===== config.mk =====
export PLATFORM = ihp-sg13g2
export DESIGN_NAME = tda_job_scheduler
export DESIGN_NICKNAME = d
export VERILOG_FILES = /design/src/rtl/tda_job_scheduler.sv
export SDC_FILE = /design/constraint.sdc
export NUM_CORES = 1
export LEC_CHECK = 0
export BUFFER_PORTS_ARGS = -buffer_cell sg13g2_buf_2
export CAP_MARGIN = 20
export CORE_MARGIN = 24
export CORE_UTILIZATION = 50
export DETAILED_ROUTE_END_ITERATION = 8
export PLACE_DENSITY_LB_ADDON = 0.05
export SLEW_MARGIN = 40
export SYNTH_ARGS = -nofsm -noshare
export SYNTH_HDL_FRONTEND = slang
export SYNTH_SLANG_ARGS = --single-unit

===== constraint.sdc =====
create_clock -name clk -period 2.8 [get_ports clk]
set_input_delay 0.42 -clock clk [delete_from_list [all_inputs] [get_ports clk]]
set_output_delay 0.42 -clock clk [all_outputs]
set_load 0.03 [all_outputs]

===== src/rtl/tda_job_scheduler.sv =====
// rtl/tda_job_scheduler.sv - FIFO-buffered round-robin job dispatcher for a pool of TDA units
// Optional per-unit watchdog: define TDA_SCHED_WATCHDOG_EN.
module tda_job_scheduler #(
   parameter int NUM_UNITS      = 8,
   parameter int ID_WIDTH       = 8,
   parameter int ADDR_WIDTH     = 16,
   parameter int QUEUE_DEPTH    = 16,
   parameter int TIMEOUT_CYCLES = 65535,
   localparam int UW = $clog2(NUM_UNITS),
   localparam int QW = $clog2(QUEUE_DEPTH)
) (
   input  logic                  clk,
   input  logic                  rst,
   input  logic                  enable,
   input  logic                  job_valid,
   output logic                  job_ready,
   input  logic [ID_WIDTH-1:0]   job_id,
   input  logic [ADDR_WIDTH-1:0] job_addr,
   output logic [NUM_UNITS-1:0]  unit_start,
   output logic [ADDR_WIDTH-1:0] unit_addr,
   input  logic [NUM_UNITS-1:0]  unit_done,
   output logic [NUM_UNITS-1:0]  unit_abort,
   output logic                  cpl_valid,
   input  logic                  cpl_ready,
   output logic [ID_WIDTH-1:0]   cpl_id,
   output logic [UW-1:0]         cpl_unit,
   output logic                  cpl_timeout,
   output logic [QW:0]           queue_level,
   output logic [NUM_UNITS-1:0]  busy_mask,
   output logic                  idle,
   output logic                  err_spurious,
   output logic                  err_timeout
);

   logic [ID_WIDTH-1:0]   fifo_id   [QUEUE_DEPTH];
   logic [ADDR_WIDTH-1:0] fifo_addr [QUEUE_DEPTH];
   logic [QW-1:0]         wr_ptr, rd_ptr;
   logic [QW:0]           count;
   logic                  full, empty, push, pop;

   logic [NUM_UNITS-1:0]  busy, pending, fire, tmo, hs_mask, cand;
   logic [ID_WIDTH-1:0]   tag [NUM_UNITS];
   logic [UW-1:0]         dispatch_ptr, cpl_ptr, disp_k, disp_idx, sel_k, sel_idx, sel_start;
   logic                  disp_found, sel_found, hs, load;

   function automatic logic [UW-1:0] next_unit(input logic [UW-1:0] k);
      return (int'(k) == NUM_UNITS - 1) ? '0 : k + 1'b1;
   endfunction

   assign full        = (count == (QW+1)'(QUEUE_DEPTH));
   assign empty       = (count == '0);
   assign job_ready   = !full;
   assign push        = job_valid && !full;
   assign queue_level = count;
   assign busy_mask   = busy;
   assign unit_abort  = fire;
   assign idle        = empty && (busy == '0) && (pending == '0) && !cpl_valid;

   always_comb begin
      disp_found = 1'b0;
      disp_k     = '0;
      disp_idx   = '0;
      for (int i = 0; i < NUM_UNITS; i++) begin
         disp_idx = UW'((int'(dispatch_ptr) + i) % NUM_UNITS);
         if (!disp_found && !busy[disp_idx]) begin
            disp_found = 1'b1;
            disp_k     = disp_idx;
         end
      end
   end

   assign pop        = enable && !empty && disp_found;
   assign unit_start = pop ? (NUM_UNITS'(1) << disp_k) : '0;
   assign unit_addr  = pop ? fifo_addr[rd_ptr] : '0;

   // The record being handed off this cycle is excluded so the next one can load back-to-back.
   assign hs        = cpl_valid && cpl_ready;
   assign hs_mask   = hs ? (NUM_UNITS'(1) << cpl_unit) : '0;
   assign load      = !cpl_valid || cpl_ready;
   assign cand      = (pending | (unit_done & busy) | fire) & ~hs_mask;
   assign sel_start = hs ? next_unit(cpl_unit) : cpl_ptr;

   always_comb begin
      sel_found = 1'b0;
      sel_k     = '0;
      sel_idx   = '0;
      for (int i = 0; i < NUM_UNITS; i++) begin
         sel_idx = UW'((int'(sel_start) + i) % NUM_UNITS);
         if (!sel_found && cand[sel_idx]) begin
            sel_found = 1'b1;
            sel_k     = sel_idx;
         end
      end
   end

   always_ff @(posedge clk or posedge rst) begin
      if (rst) begin
         wr_ptr       <= '0;
         rd_ptr       <= '0;
         count        <= '0;
         busy         <= '0;
         pending      <= '0;
         dispatch_ptr <= '0;
         cpl_ptr      <= '0;
         cpl_valid    <= 1'b0;
         cpl_id       <= '0;
         cpl_unit     <= '0;
         cpl_timeout  <= 1'b0;
         err_spurious <= 1'b0;
      end else begin
         if (push) wr_ptr <= wr_ptr + 1'b1;
         if (pop) begin
            rd_ptr       <= rd_ptr + 1'b1;
            dispatch_ptr <= next_unit(disp_k);
         end
         count        <= count + (QW+1)'(push) - (QW+1)'(pop);
         busy         <= (busy | unit_start) & ~hs_mask;
         pending      <= cand;
         err_spurious <= err_spurious | (|(unit_done & ~busy));
         if (hs) cpl_ptr <= next_unit(cpl_unit);
         if (load) begin
            cpl_valid <= sel_found;
            if (sel_found) begin
               cpl_id      <= tag[sel_k];
               cpl_unit    <= sel_k;
               cpl_timeout <= tmo[sel_k] | fire[sel_k];
            end
         end
      end
   end

   always_ff @(posedge clk) begin
      if (push) begin
         fifo_id[wr_ptr]   <= job_id;
         fifo_addr[wr_ptr] <= job_addr;
      end
      if (pop) tag[disp_k] <= fifo_id[rd_ptr];
   end

`ifdef TDA_SCHED_WATCHDOG_EN
   localparam int CW = $clog2(TIMEOUT_CYCLES + 1);
   logic [CW-1:0] wd_cnt [NUM_UNITS];

   // A done arriving in the same cycle as expiry wins as a normal completion.
   always_comb begin
      fire = '0;
      for (int k = 0; k < NUM_UNITS; k++)
         fire[k] = busy[k] & ~pending[k] & ~unit_done[k] & (wd_cnt[k] == CW'(TIMEOUT_CYCLES - 1));
   end

   always_ff @(posedge clk or posedge rst) begin
      if (rst) begin
         for (int k = 0; k < NUM_UNITS; k++) wd_cnt[k] <= '0;
         tmo         <= '0;
         err_timeout <= 1'b0;
      end else begin
         for (int k = 0; k < NUM_UNITS; k++) begin
            if (unit_start[k])
               wd_cnt[k] <= '0;
            else if (busy[k] && !pending[k])
               wd_cnt[k] <= wd_cnt[k] + 1'b1;
         end
         tmo <= (tmo | fire) & ~hs_mask;
         if (|fire) err_timeout <= 1'b1;
      end
   end
`else
   assign fire        = '0;
   assign tmo         = '0;
   // always 0 without the watchdog
   assign err_timeout = (TIMEOUT_CYCLES < 0);
`endif

endmodule

Word level (Yosys, flattened, before mapping)
Memories as Yosys holds them, arrays and structs flattened. A register that Yosys moved wholly into a read port is not among the register bits.
Index checks and enable logic that the tools add are counted.

cells by class
  muxes and demuxes = 74
  add/subtract/negate cells = 20
  multiply operators = 0
  order comparisons = 16
  shift-type cells = 2
  reductions and logical operators = 50
  bitwise logic cells = 9
  div/mod/pow operators = 0
  equality and inequality tests = 3

operators by type and width
  cell                                                                           number
  3-bit by 4-bit less-than comparator with 1-bit output (second input constant)  16
  3-bit 2-to-1 mux                                                               19
  1-bit binary-select mux with 3-bit select                                      16
  1-bit 2-to-1 mux                                                               36
  8-bit bitwise AND                                                              4
  3-bit adder (second input constant)                                            8
  1-bit zero test                                                                23
  1-bit logical AND                                                              21
  8-bit zero test                                                                2
  16-bit 2-to-1 mux                                                              1
  8-bit 2-to-1 mux                                                               2
  8-bit inverter                                                                 2
  8-bit bitwise OR                                                               2
  1-bit by 3-bit left shift with 8-bit output (first input constant)             2
  3-bit by 1-bit adder with 3-bit output (second input constant)                 4
  3-bit by 2-bit adder with 3-bit output (second input constant)                 4
  4-bit by 1-bit adder with 4-bit output (second input constant)                 2
  8-bit OR reduction                                                             1
  3-bit by 1-bit equality test with 1-bit output (second input constant)         2
  5-bit by 1-bit adder with 5-bit output                                         1
  5-bit equality test (second input constant)                                    1
  5-bit zero test                                                                1
  5-bit by 1-bit subtractor with 5-bit output                                    1
  2-bit AND reduction                                                            1
  2 further kinds                                                                2

word-level totals
  latch bits = 0
  memory bits (read-only) = 8
  memories kept = 4
  bits in registers = 40
  output and inout port bits = 62
  logic and storage cells = 188
  bits in writable memories = 448

memory list
  memory            words  width  read ports  clocked after memory_dff  wr ports  RTL line  source
  fifo_addr         16     16     1           0                         1         36        logic [ADDR_WIDTH-1:0] fifo_addr [QUEUE_DEPTH];
  fifo_id           16     8      1           0                         1         35        logic [ID_WIDTH-1:0] fifo_id [QUEUE_DEPTH];
  tag               8      8      1           1                         1         42        logic [ID_WIDTH-1:0] tag [NUM_UNITS];
  (name not given)  8      1      1           1                         0         126       cpl_timeout <= tmo[sel_k] | fire[sel_k];

Depth between registers and ports, before layout
Gate-level depths: netlist (run 1).

  depth in word-level cells = 29
  depth in mapped cells = 20
  mapped depth without buffers = 14

Worst setup path before layout (run 1)
No wires, ideal clock.

  kind = input to register
  start point = input cpl_ready
  end point = register cpl_id[0] (read register of tag)
  data required time = 2669 ps
  arrival = 2282 ps
  path slack = 387 ps
  cell stages on the path = 19
  path through = buf_8 nand2_2 mux2_1 buf_8 inv_8 buf_8 mux2_1 mux2_1 a221oi_1 buf_2 nor2b_1 a21oi_1 nand3_1 nand2_2 buf_8 buf_8 mux4_1 nand2b_1 nand4_1

between the ends
  longest elaborated chain between the ends = 29
  elaborated cells on any way between the ends = 60
  classes of those cells = 7 x add/sub; 34 x mux; 2 x bitwise; 17 x reduce/logical

RTL lines
  item                                                                                             RTL line  source
  start: declaration                                                                               24        input logic cpl_ready,
  parallel branches: the longest is 29 deep, another holds 3-bit by 1-bit adder with 3-bit output  -
  end: declaration                                                                                 25        output logic [ID_WIDTH-1:0] cpl_id,

Several ways; the timed one is not identified. The select of a mux whose other input is x is not followed.
A chain may end at the register's enable or synchronous reset.

Worst setup path in the final report (run 1)
  start point = register dispatch_ptr[0]
  end point = output unit_start[2]

between the ends
  longest elaborated chain between the ends = 26
  elaborated cells on any way between the ends = 62
  classes of those cells = 7 x add/sub; 1 x shift; 33 x mux; 21 x reduce/logical

RTL lines
  item                                                                                     RTL line  source
  start: declaration                                                                       43        logic [UW-1:0] dispatch_ptr, cpl_ptr, disp_k, disp_idx, sel_k, sel_idx, sel_start;
  start signal: assignment                                                                 114       dispatch_ptr <= next_unit(disp_k);
  3-bit by 1-bit adder with 3-bit output                                                   64        disp_idx = UW'((int'(dispatch_ptr) + i) % NUM_UNITS);
  1-bit binary-select mux with 3-bit select                                                65        if (!disp_found && !busy[disp_idx]) begin
  1-bit 2-to-1 mux (not written as such)                                                   65
  1-bit zero test                                                                          65
  1-bit logical AND                                                                        65
  1-bit 2-to-1 mux                                                                         65
  1-bit zero test                                                                          65
  1-bit logical AND                                                                        65
  (+10 left out)                                                                           -
  1-bit zero test                                                                          65
  1-bit logical AND                                                                        65
  1-bit 2-to-1 mux                                                                         65
  1-bit zero test                                                                          65
  1-bit logical AND                                                                        65
  3-bit 2-to-1 mux / 1-bit 2-to-1 mux (equally long branches)                              65
  1-bit by 3-bit left shift with 8-bit output / 1-bit logical AND (equally long branches)  73, 72
  8-bit 2-to-1 mux *                                                                       73        assign unit_start = pop ? (NUM_UNITS'(1) << disp_k) : '0;
  end: declaration                                                                         19        output logic [NUM_UNITS-1:0] unit_start,

Mark *: on every way between the ends. The rest lies on a longest branch, timed or not. The select of a mux whose other input is x is not followed.

==> key figures, run 1 <==
Outcome
  – Outcome: finished with violations
  – Violated checks: max-fanout violations

Pwr
  – Leakage: 2610 nW
  – Comb pwr share: 35.7%
  – Sw Ratio: between 20% and 30%
  – Pint: 25.3 mW
  – Clk pwr share: 18.7%
  – Seq pwr share: 45.6%
  – Peak VDD IR: 9.82 mV
  – Sw power: 8.63 mW
  – PwrDens: 647 mW/mm^2

Place
  – Final GP Congestion: 0.510
  – Dpl hpwl: 62000 um
  – I/O Buffers: 88
  – Pre-CTS worst setup slack: -9.05 ps
  – Inst Count DP: 2300

Die
  – Die height: 347 um
  – IO Pins: 99
  – Starting density of the core: 50.7%
  – Die Wd: 347 um
  – Core Footprint: 0.0880 sq mm
  – TAP cells: 0
  – Die area: between 0.1 and 0.15 sq mm
  – Cell row count: 78

CTS
  – CTS tree: built
  – Root buf cell: buf_16
  – H-tree levels: 4
  – CTS Hold Bufs: 0
  – Clk Latency, worst-skew pair: between 300 and 400 ps
  – CTS clk-pin slew, worst paths: 20 ps
  – CTS buffer count: 79
  – Buffer levels on the longest clock path: 3
  – Sink Count: 496

Global routing
  – Antenna violations before repair: 0
  – GRT overflow: 0
  – GRT Overall Usage: 9.08%
  – Largest net degree at the start of global routing: 17
  – Global-route wire length before repair: 126000 um
  – Vias in the first global route: 16300

Critical path
  – Slowest CP cell: dfrbpq_2
  – Most used cell, CP: buf_2
  – Worst-path maximum fanout: 6
  – Crit Path Class: reg2out
  – Crit path capture type: output port
  – Cells along the critical path: buf_2, o21ai_1, and2_2, mux2_1, nor4_2, buf_2, and3_1, a22oi_1, nand4_1, nand4_1, buf_2, buf_2, nor2_2, buf_8
  – CP max stage delay: 200 ps
  – CP Data Arrival Time: 2330 ps
  – Crit path required time: 2380 ps
  – CP Launch Type: flip-flop

Cells and area
  – Final Instance Count excl. Fillers: 2426
  – Share of post-route cells with drive strength above 1: 10.7%
  – Commonest non-fill, non-tap cell in the layout: dfrbpq_1
  – # diodes: 0
  – Commonest non-fill, non-tap cells in the layout: dfrbpq_1, mux2_1, tiehi
  – P&R area growth vs syn: 17.6%
  – Fin nets: 2463

Timing
  – Final hold vios: 0
  – Slew margin rel.: 72.2%
  – Worst setup margin: 52.2 ps
  – Final setup violating endpoints: 0
  – Pins over their fanout limit: 1
  – RSZ-0062 raised after global routing: yes
  – Fmax: 364 MHz
  – Worst slew pin tran: 696 ps
  – Final period util: 98.1%
  – Min cycle time layout: 2750 ps
  – Final Max Slew Viols: 0
  – Clock Skews: 5.81 ps

Synth
  – Synthesized area: about 0.045 sq mm
  – Sequential area share after synthesis: 54.5%
  – Yosys cell types: 43
  – Mapped Cells: roughly 1800
  – YS warnings: 1
  – Yosys reg bits: 496
  – Mapped Avg Cell Area: 25.5 sq um

Routing
  – Post-route ant nets: 0
  – Total wire length: roughly 84000 um
  – DRC: 0
  – Routed via count: 15000
  – Initial DRC count: between 600 and 700
  – Vias/cell: just over 6
  – WL/cell: 34.8 um
  – Initial DRT Pass Iterations: 5

Flow run
  – Max-cap violations: 0

Min path
  – Worst Hold Class: reg2reg
## power groups by stage
stage	Clock (mW)	Sequential [mW]	Combinational (mW)
2_1_floorplan	0	15.1	9.77
3_3_place_gp	0	15.5	11.5
3_5_place_dp	0	15.6	11.6
4_1_cts	6.40	15.5	11.9
5_1_grt	6.66	15.8	13.0
6_report	6.34	15.5	12.1
## critical path: cells and delay by family (launching register included)
kind | cells | cell delay (ps)
simple gates | 6 | 790
compound gates | 2 | 240
mux | 1 | 180
buf+inv | 5 | 600
flops | 1 | 200
## timing repair
item,CTS,global route
pin swaps,10,14
resized for setup,18,27
setup endpoints to repair,24,32
setup buffers,15,30
## sequential cells by signal, summed over array words and instances, names as in the netlist
register,count
busy_mask,8
cpl_id,8
cpl_ptr,3
cpl_unit,3
cpl_valid,1
dispatch_ptr,3
err_spurious,1
fifo_addr,256
fifo_id,128
pending,8
queue_level,5
rd_ptr,4
tag,64
wr_ptr,4
## worst paths after layout
check | from | to | slack (ps) | cells after the start
worst min register to register | cpl_unit[1] | cpl_unit[1] | 290 | 2
worst min-delay path | cpl_unit[1] | cpl_unit[1] | 290 | 2
worst max register to register | cpl_valid | cpl_id[3] | 170 | 16
worst max-delay path | dispatch_ptr[0] | unit_start[2] | 50 | 14
max in group asynchronous | rst | dispatch_ptr[0] | 1750 | 4
min in group asynchronous | rst | queue_level[4] | 460 | 2
## cells by family (layout without fill, tap and decap cells)
group	Yosys count	count (layout)	synth area share [%]
XOR/XNOR	25	25	0.814
buffers and inverters	266	484	5.67
AND/OR/NAND/NOR	257	257	5.30
AO/OA/AOI/OAI	84	84	1.96
flip-flops	496	496	54.5
other	2	458	0.0325
multiplexers	622	622	31.8
## metal layers
layer / up-vias / global-route usage [%] / routed length (um)
Metal1: 7743 / - / -
Metal2: 7041 / 22.3 / 45500
Metal3: 218 / 14.7 / 37700
Metal4: 0 / 0 / 1250
Metal5: - / 0 / 0
## cells in the mapped netlist (all sizes together)
library cell,number,share of area (%)
tiehi,1,0.016
nand3b,6,0.17
nand2,47,0.81
tielo,1,0.016
nand4,23,0.56
a21oi,25,0.53
a21o,14,0.40
mux4,144,12
nor4,10,0.27
nor2,40,0.67
or2,10,0.21
dfrbpq,496,54
a221oi,5,0.16
and4,3,0.098
or3,3,0.085
xnor2,21,0.68
nand3,13,0.26
xor2,4,0.13
inv,42,0.57
and3,4,0.11
o21ai,28,0.57
buf,224,5.1
a22oi,12,0.29
nand2b,33,0.68
nor2b,28,0.57
and2,16,0.33
nor3,21,0.48
mux2,478,19
## through the flow
step                      power, mW  setup TNS, ps  hold slack, ps  utilization (%)  area, sq um
after global placement         27.1              0             285             54.8        48300
after CTS                      33.8              0             233             59.2        52100
after global routing           35.4          -1780             236             59.6        52500
final                          33.9              0             293             59.6        52500
after floorplan                24.9              0             299                -        47900
after detailed placement       27.2          -18.2             294             54.8        48300
## final cells by class
class | instances | area [sq um]
tie | 458 | 3320
sequential | 496 | 24300
fill | 4216 | 35600
clock buffer | 81 | 3670
inverter | 42 | 263
multi-input combinational | 988 | 17800
timing repair buffer | 361 | 3090
Note: power is estimated with default switching activity, not from simulation.
==> inputs of run 2 (changes only) <==
--- a/config.mk
+++ b/config.mk
@@ -11,6 +11,7 @@
 export CORE_UTILIZATION = 50
 export DETAILED_ROUTE_END_ITERATION = 8
 export PLACE_DENSITY_LB_ADDON = 0.05
+export REMOVE_ABC_BUFFERS = 1
 export SLEW_MARGIN = 40
 export SYNTH_ARGS = -nofsm -noshare
 export SYNTH_HDL_FRONTEND = slang
==> key figures, run 2 (synthesis gave the netlist of run 1 again) <==
Outcome
  – Outcome: finished with violations
  – Violated checks: max-fanout violations

Routing
  – Initial DRT Pass Iterations: 4 (-1)
  – Total wire length: 81100 um (-3.9%)
  – Initial DRC count: 707 (+7.8%)
  – DRC: 0 (unchanged)
  – Post-route ant nets: 0 (unchanged)
  – WL/cell: 33.7 um (-3.1%)
  – Vias/cell: 6.11 (-1.2%)
  – Routed via count: 14700 (-2.0%)

Pwr
  – Pwr Total: 33.6 mW (-1.0%)
  – PwrDens: 642 mW/mm^2 (-0.78%)
  – Peak VDD IR: 8.34 mV (-15%)
  – Leakage: 2610 nW (+0.13%)

Global routing
  – Vias in the first global route: 16400 (+0.64%)
  – Largest net degree at the start of global routing: 17 (unchanged)
  – GRT Overall Usage: 8.72% (-0.36 points)
  – Global-route wire length before repair: 123000 um (-2.3%)
  – Antenna violations before repair: 0 (unchanged)
  – GRT overflow: 0 (unchanged)

Timing
  – Final setup violating endpoints: 0 (unchanged)
  – Final period util: 95.5% (-2.6 points)
  – Min cycle time layout: 2670 ps (-72.8 ps)
  – Pins over their fanout limit: 1 (unchanged)
  – Final hold vios: 0 (unchanged)
  – RSZ-0062 raised after global routing: yes
  – Worst slew pin tran: 779 ps (+82.2 ps)
  – Fmax: 374 MHz (+2.7%)
  – Slew margin rel.: 68.9% (-3.3 points)
  – Final Max Slew Viols: 0 (unchanged)
  – Clock Skews: 8.29 ps (+2.48 ps)

Critical path
  – RR Startpoint: cpl_unit[0]
  – CP Launch Type: flip-flop
  – Most used cell, CP: o21ai_1
  – Crit path capture type: output port
  – RR Endpoint: cpl_id[6]
  – Crit path required time: 2380 ps (about the same)
  – R2R depth: 17 (+1)
  – Flop-to-flop setup slack: 140 ps (-30 ps)
  – Slowest CP cell: mux4_1
  – CP max stage delay: 250 ps (+50 ps)
  – CP Data Arrival Time: 2250 ps (-80 ps)
  – Worst-path maximum fanout: 8 (+2)
  – Cells along the critical path: buf_8, mux4_1, a21o_1, o21ai_1, a22oi_1, o21ai_1, o21ai_1, o21ai_1, a22oi_1, buf_8, nand2b_1, nor2_1, nand2_1, inv_1, buf_2
  – Crit Path Class: reg2out

CTS
  – Sink Count: 496 (unchanged)
  – H-tree levels: 4 (unchanged)
  – Clk Latency, worst-skew pair: 320 ps (about the same)
  – CTS buffer count: 79 (unchanged)
  – CTS clk-pin slew, worst paths: 20 ps (about the same)
  – Buffer levels on the longest clock path: 3 (unchanged)
  – Root buf cell: buf_16
  – CTS tree: built

Die
  – Die Wd: 347 um (unchanged)
  – IO Pins: 99 (unchanged)
  – Die height: 347 um (unchanged)
  – TAP cells: 0 (unchanged)
  – Cell row count: 78 (unchanged)
  – Die area: 0.120 sq mm (unchanged)
  – Core Footprint: 0.0880 sq mm (unchanged)
  – Starting density of the core: 50.7% (unchanged)

Place
  – Final GP Congestion: 0.540 (+5.8%)
  – Dpl hpwl: 59900 um (-3.4%)
  – I/O Buffers: 88 (unchanged)
  – DP Area: 0.0482 sq mm (about the same)

Cells and area
  – Share of post-route cells with drive strength above 1: 11.3% (+0.59 points)
  – Largest register FFs: 256 (unchanged)
  – Fin nets: 2442 (-0.85%)
  – P&R area growth vs syn: 17.3%
  – Final instance area: 0.0523 sq mm (-0.25%)
  – Commonest non-fill, non-tap cells in the layout: dfrbpq_1, mux2_1, tiehi
  – Top flop regs: fifo_addr: 256 flops, fifo_id: 128 flops, tag: 64 flops
  – # diodes: 0 (unchanged)
  – Largest Register: fifo_addr
  – Commonest non-fill, non-tap cell in the layout: dfrbpq_1
  – Fillers: 4244 (+0.66%)

Min path
  – Hold path depth: 2 (unchanged)
  – Worst hold start: job_addr[7]
  – Hold endpoint: fifo_addr[5][7]
  – Worst Hold Class: in2reg

Flow run
  – Max-cap violations: 0 (unchanged)
-- run 2: changes by cell type in the layout (fill, tap and decap cells not counted), sizes merged --
cell  delta
buf     -21
-- run 2: power by group --
| part | internal (mW) | switching [mW] | total [mW] |
|---|---|---|---|
| clock network | 4.20 | 2.10 | 6.31 |
| registers | 14.2 | 1.25 | 15.5 |
| logic | 6.79 | 5.01 | 11.8 |
-- run 2: how the worst max path moves through the flow --
stage / from / end / slack, ps / cells after the start
detailed placement: cpl_ready / cpl_id[6] / 1 / 15
global route: dispatch_ptr[0] / unit_start[5] / -50 / 16
global placement: cpl_ready / cpl_id[6] / 40 / 15
finish: dispatch_ptr[1] / unit_start[4] / 130 / 15
floorplan: rd_ptr[0] / unit_addr[0] / -1490 / 3
CTS: dispatch_ptr[1] / unit_start[5] / 10 / 14
-- run 2: critical path, delay by kind of cell (launching register included) --
| kind | cells | cell delay (ps) |
|---|---|---|
| compound gates | 7 | 700 |
| buf+inv | 4 | 390 |
| simple gates | 3 | 390 |
| mux | 1 | 250 |
| flops | 1 | 210 |
-- run 2: through the flow --
stage	instances	utilization, %	TNS, ps	hold slack (ps)	setup slack, ps
2_1_floorplan	1984	-	-109380	299	-1490
3_3_place_gp	2290	54.8	0	298	39.1
3_5_place_dp	2290	54.8	0	301	1.27
4_1_cts	2381	59.1	0	249	11.6
5_1_grt	2405	59.4	-500	254	-54.3
6_report	2405	59.4	0	307	125
-- run 2: timing repair --
item,4_1_cts,5_1_grt
setup buffers,10,24
pin swaps,3,18
hold buffers,0,0
gates resized for setup,5,31
endpoints found under the setup margin,22,30
-- run 2: layout make-up --
| type | count | area, sq um | share of cell area (%) |
|---|---|---|---|
| Clock buffer | 81 | 3670 | 7.02 |
| Sequential cell | 496 | 24300 | 46.4 |
| Inverter | 42 | 261 | 0.499 |
| Tie cell | 458 | 3320 | 6.35 |
| Multi-Input combinational cell | 988 | 17800 | 34.0 |
| Timing Repair Buffer | 340 | 2980 | 5.69 |
-- run 2: per-layer routing --
layer   track usage, %  routed length, um
Metal4          0.0523               1100
Metal5               0                  0
Metal3            14.5              36900
Metal2            20.9              43100
==> inputs of run 3 (changes only) <==
==> constraint.sdc (replaced) <==
create_clock -name clk -period 3.3 [get_ports clk]
set_input_delay 0.495 -clock clk [delete_from_list [all_inputs] [get_ports clk]]
set_output_delay 0.495 -clock clk [all_outputs]
set_load 0.03 [all_outputs]
==> key figures, run 3 (synthesis gave the netlist of run 1 again) <==
Routing
  – Post-route ant nets: 0 (unchanged)
  – Wire length on Metal2: 43100 um (about the same)
  – Routed via count: 14800 (+0.61%)
  – Initial DRT Pass Iterations: 5 (+1)
  – WL/cell: 34.8 um (+3.2%)
  – Vias/cell: 6.28 (+2.7%)
  – Wire length on Metal4: 1070 um (-2.8%)
  – DRC: 0 (unchanged)
  – Initial DRC count: 755 (+6.8%)
  – Total wire length: 81900 um (+1.0%)
  – Routed wl Metal3: 37700 um (+2.3%)

Timing
  – Pins over their fanout limit: 1 (unchanged)
  – Min cycle time layout: 3030 ps
  – Slew margin rel.: 68.0% (-0.91 points)
  – Clock Skews: 14.4 ps (+6.12 ps)
  – Final hold vios: 0 (unchanged)
  – Min Hold Slack: 301 ps (-5.69 ps)
  – Fmax: 330 MHz
  – Final setup violating endpoints: 0 (unchanged)
  – RSZ-0062 raised after global routing: no
  – Final period util: 91.9%
  – Final Max Slew Viols: 0 (unchanged)
  – Worst slew pin tran: 801 ps (+22.9 ps)

Cells and area
  – Commonest non-fill, non-tap cells in the layout: dfrbpq_1, mux2_1, tiehi
  – Fin nets: 2392 (-2.0%)
  – Largest Register: fifo_addr
  – Fillers: 4257 (+0.31%)
  – Util after Layout: 58.7% (-0.75 points)
  – Top flop regs: fifo_addr: 256 flops, fifo_id: 128 flops, tag: 64 flops
  – P&R area growth vs syn: 15.9%
  – # diodes: 0 (unchanged)
  – Share of post-route cells with drive strength above 1: 9.43% (-1.8 points)
  – Largest register FFs: 256 (unchanged)
  – Commonest non-fill, non-tap cell in the layout: dfrbpq_1

CTS
  – CTS clk-pin slew, worst paths: 20 ps (about the same)
  – H-tree levels: 4 (unchanged)
  – Buffer levels on the longest clock path: 3 (unchanged)
  – Root buf cell: buf_16
  – Clk Latency, worst-skew pair: 330 ps (about the same)
  – CTS Hold Bufs: 0 (unchanged)
  – Sink Count: 496 (unchanged)
  – CTS tree: built
  – CTS buffer count: 79 (unchanged)

Die
  – Die Wd: 347 um (unchanged)
  – Die height: 347 um (unchanged)
  – Cell row count: 78 (unchanged)
  – Starting density of the core: 50.7% (unchanged)
  – Core Footprint: 0.0880 sq mm (unchanged)
  – IO Pins: 99 (unchanged)
  – TAP cells: 0 (unchanged)
  – Die area: 0.120 sq mm (unchanged)

Critical path
  – RR Startpoint: cpl_valid
  – Crit path required time: 2800 ps (+420 ps)
  – Crit Path Class: reg2out
  – Worst-path maximum fanout: 6 (-2)
  – Flop-to-flop setup slack: 400 ps (+260 ps)
  – CP Data Arrival Time: 2540 ps (+290 ps)
  – R2R depth: 17 (unchanged)
  – Crit path capture type: output port
  – CP Launch Type: flip-flop
  – RR Endpoint: cpl_id[5]

Pwr
  – Sw Ratio: 25.1% (+0.15 points)
  – Sw power: 7.06 mW (-16%)
  – Comb pwr share: 34.3% (-0.8 points)
  – Peak VDD IR: 7.54 mV (-9.7%)
  – Leakage: 2650 nW (+1.3%)
  – Pint: 21.1 mW (-16%)
  – PwrDens: 546 mW/mm^2 (-15%)
  – Clk pwr share: 19.1% (+0.3 points)
  – Seq pwr share: 46.7% (+0.6 points)

Place
  – Dpl hpwl: 60300 um (+0.55%)
  – I/O Buffers: 88 (unchanged)
  – Final GP Congestion: 0.524 (-2.9%)

Min path
  – Hold endpoint: queue_level[4]
  – Worst Hold Class: reg2reg
  – Hold path depth: 1 (-1)
  – Worst hold start: queue_level[4]

Flow run
  – Max-cap violations: 0 (unchanged)

Global routing
  – GRT Overall Usage: 8.88% (+0.16 points)
  – Vias in the first global route: 16100 (-1.9%)
  – Global-route wire length before repair: 124000 um (+0.71%)
  – Antenna violations before repair: 0 (unchanged)
  – Largest net degree at the start of global routing: 17 (unchanged)
  – GRT overflow: 0 (unchanged)

Outcome
  – Outcome: finished with violations
  – Violated checks: max-fanout violations
run 3: changes by cell type in the layout (fill, tap and decap cells not counted), moves of 2 or more:
cell / change
inv_1: +3
inv_2: -3
buf_4: -12
buf_2: -13
buf_8: -9
dfrbpq_2: -5
dfrbpq_1: +5
and2_2: -2
and2_1: +2
buf_1: -16
run 3: worst max-delay path by stage:
stage / start / to / cells past startpoint
finish: dispatch_ptr[1] / unit_start[3] / 13
global route: dispatch_ptr[1] / unit_start[5] / 15
CTS: dispatch_ptr[0] / unit_start[2] / 12
detailed placement: cpl_ready / cpl_id[7] / 18
global placement: dispatch_ptr[0] / unit_addr[3] / 12
floorplan: rd_ptr[0] / unit_addr[0] / 3
run 3: per-stage QoR:
| stage | power [mW] | worst slack, ps | cells | instance area (sq um) | TNS, ps |
|---|---|---|---|---|---|
| global placement | 22.6 | 260 | 2270 | 47900 | 0 |
| global route | 29.4 | 4.64 | 2355 | 51700 | 0 |
| finish | 28.2 | 269 | 2355 | 51700 | 0 |
| floorplan | 21.2 | -1060 | 1984 | 45600 | -63690 |
| CTS | 28.3 | 60.3 | 2352 | 51600 | 0 |
| detailed placement | 22.8 | 185 | 2270 | 47900 | 0 |
run 3: critical path: stages (launching register included):
cell	delay, ps
dfrbpq_1	230
buf_1	210
mux4_1	240
inv_1	60
mux2_1	160
nor4_2	170
buf_2	140
and3_1	120
a22oi_1	120
nand4_1	90
nand4_1	150
nand2b_2	200
nor2_2	170
buf_2	160
run 3: metal layers:
metal   up-vias  track usage [%]  part of all wire [%]
Metal3      181             14.9                    46
Metal1     7592                -                     -
Metal4        0           0.0105                   1.3
Metal2     7014             21.2                    53
Metal5        -                0                     0
run 3: cell type report:
| type | instances | area, sq um | share of cell area, % |
|---|---|---|---|
| clock buffer | 81 | 3670 | 7.11 |
| inverter | 42 | 256 | 0.495 |
| multi-input combinational | 988 | 17800 | 34.4 |
| sequential | 496 | 24300 | 47.0 |
| tie | 458 | 3320 | 6.43 |
| timing repair buffer | 290 | 2360 | 4.56 |
run 3: timing repair:
| action | CTS | global route |
|---|---|---|
| gates resized for setup | 1 | 6 |
| setup endpoints to repair | 6 | 20 |
| setup buffers | 1 | 3 |
| pin swaps | 1 | 2 |
run 3: power groups by stage:
stage | Clock, mW | Combinational [mW] | Sequential (mW)
after floorplan | 0 | 7.86 | 13.3
after global placement | 0 | 9.46 | 13.2
after detailed placement | 0 | 9.59 | 13.2
after CTS | 5.44 | 9.67 | 13.2
after global routing | 5.65 | 10.4 | 13.4
final | 5.38 | 9.66 | 13.2
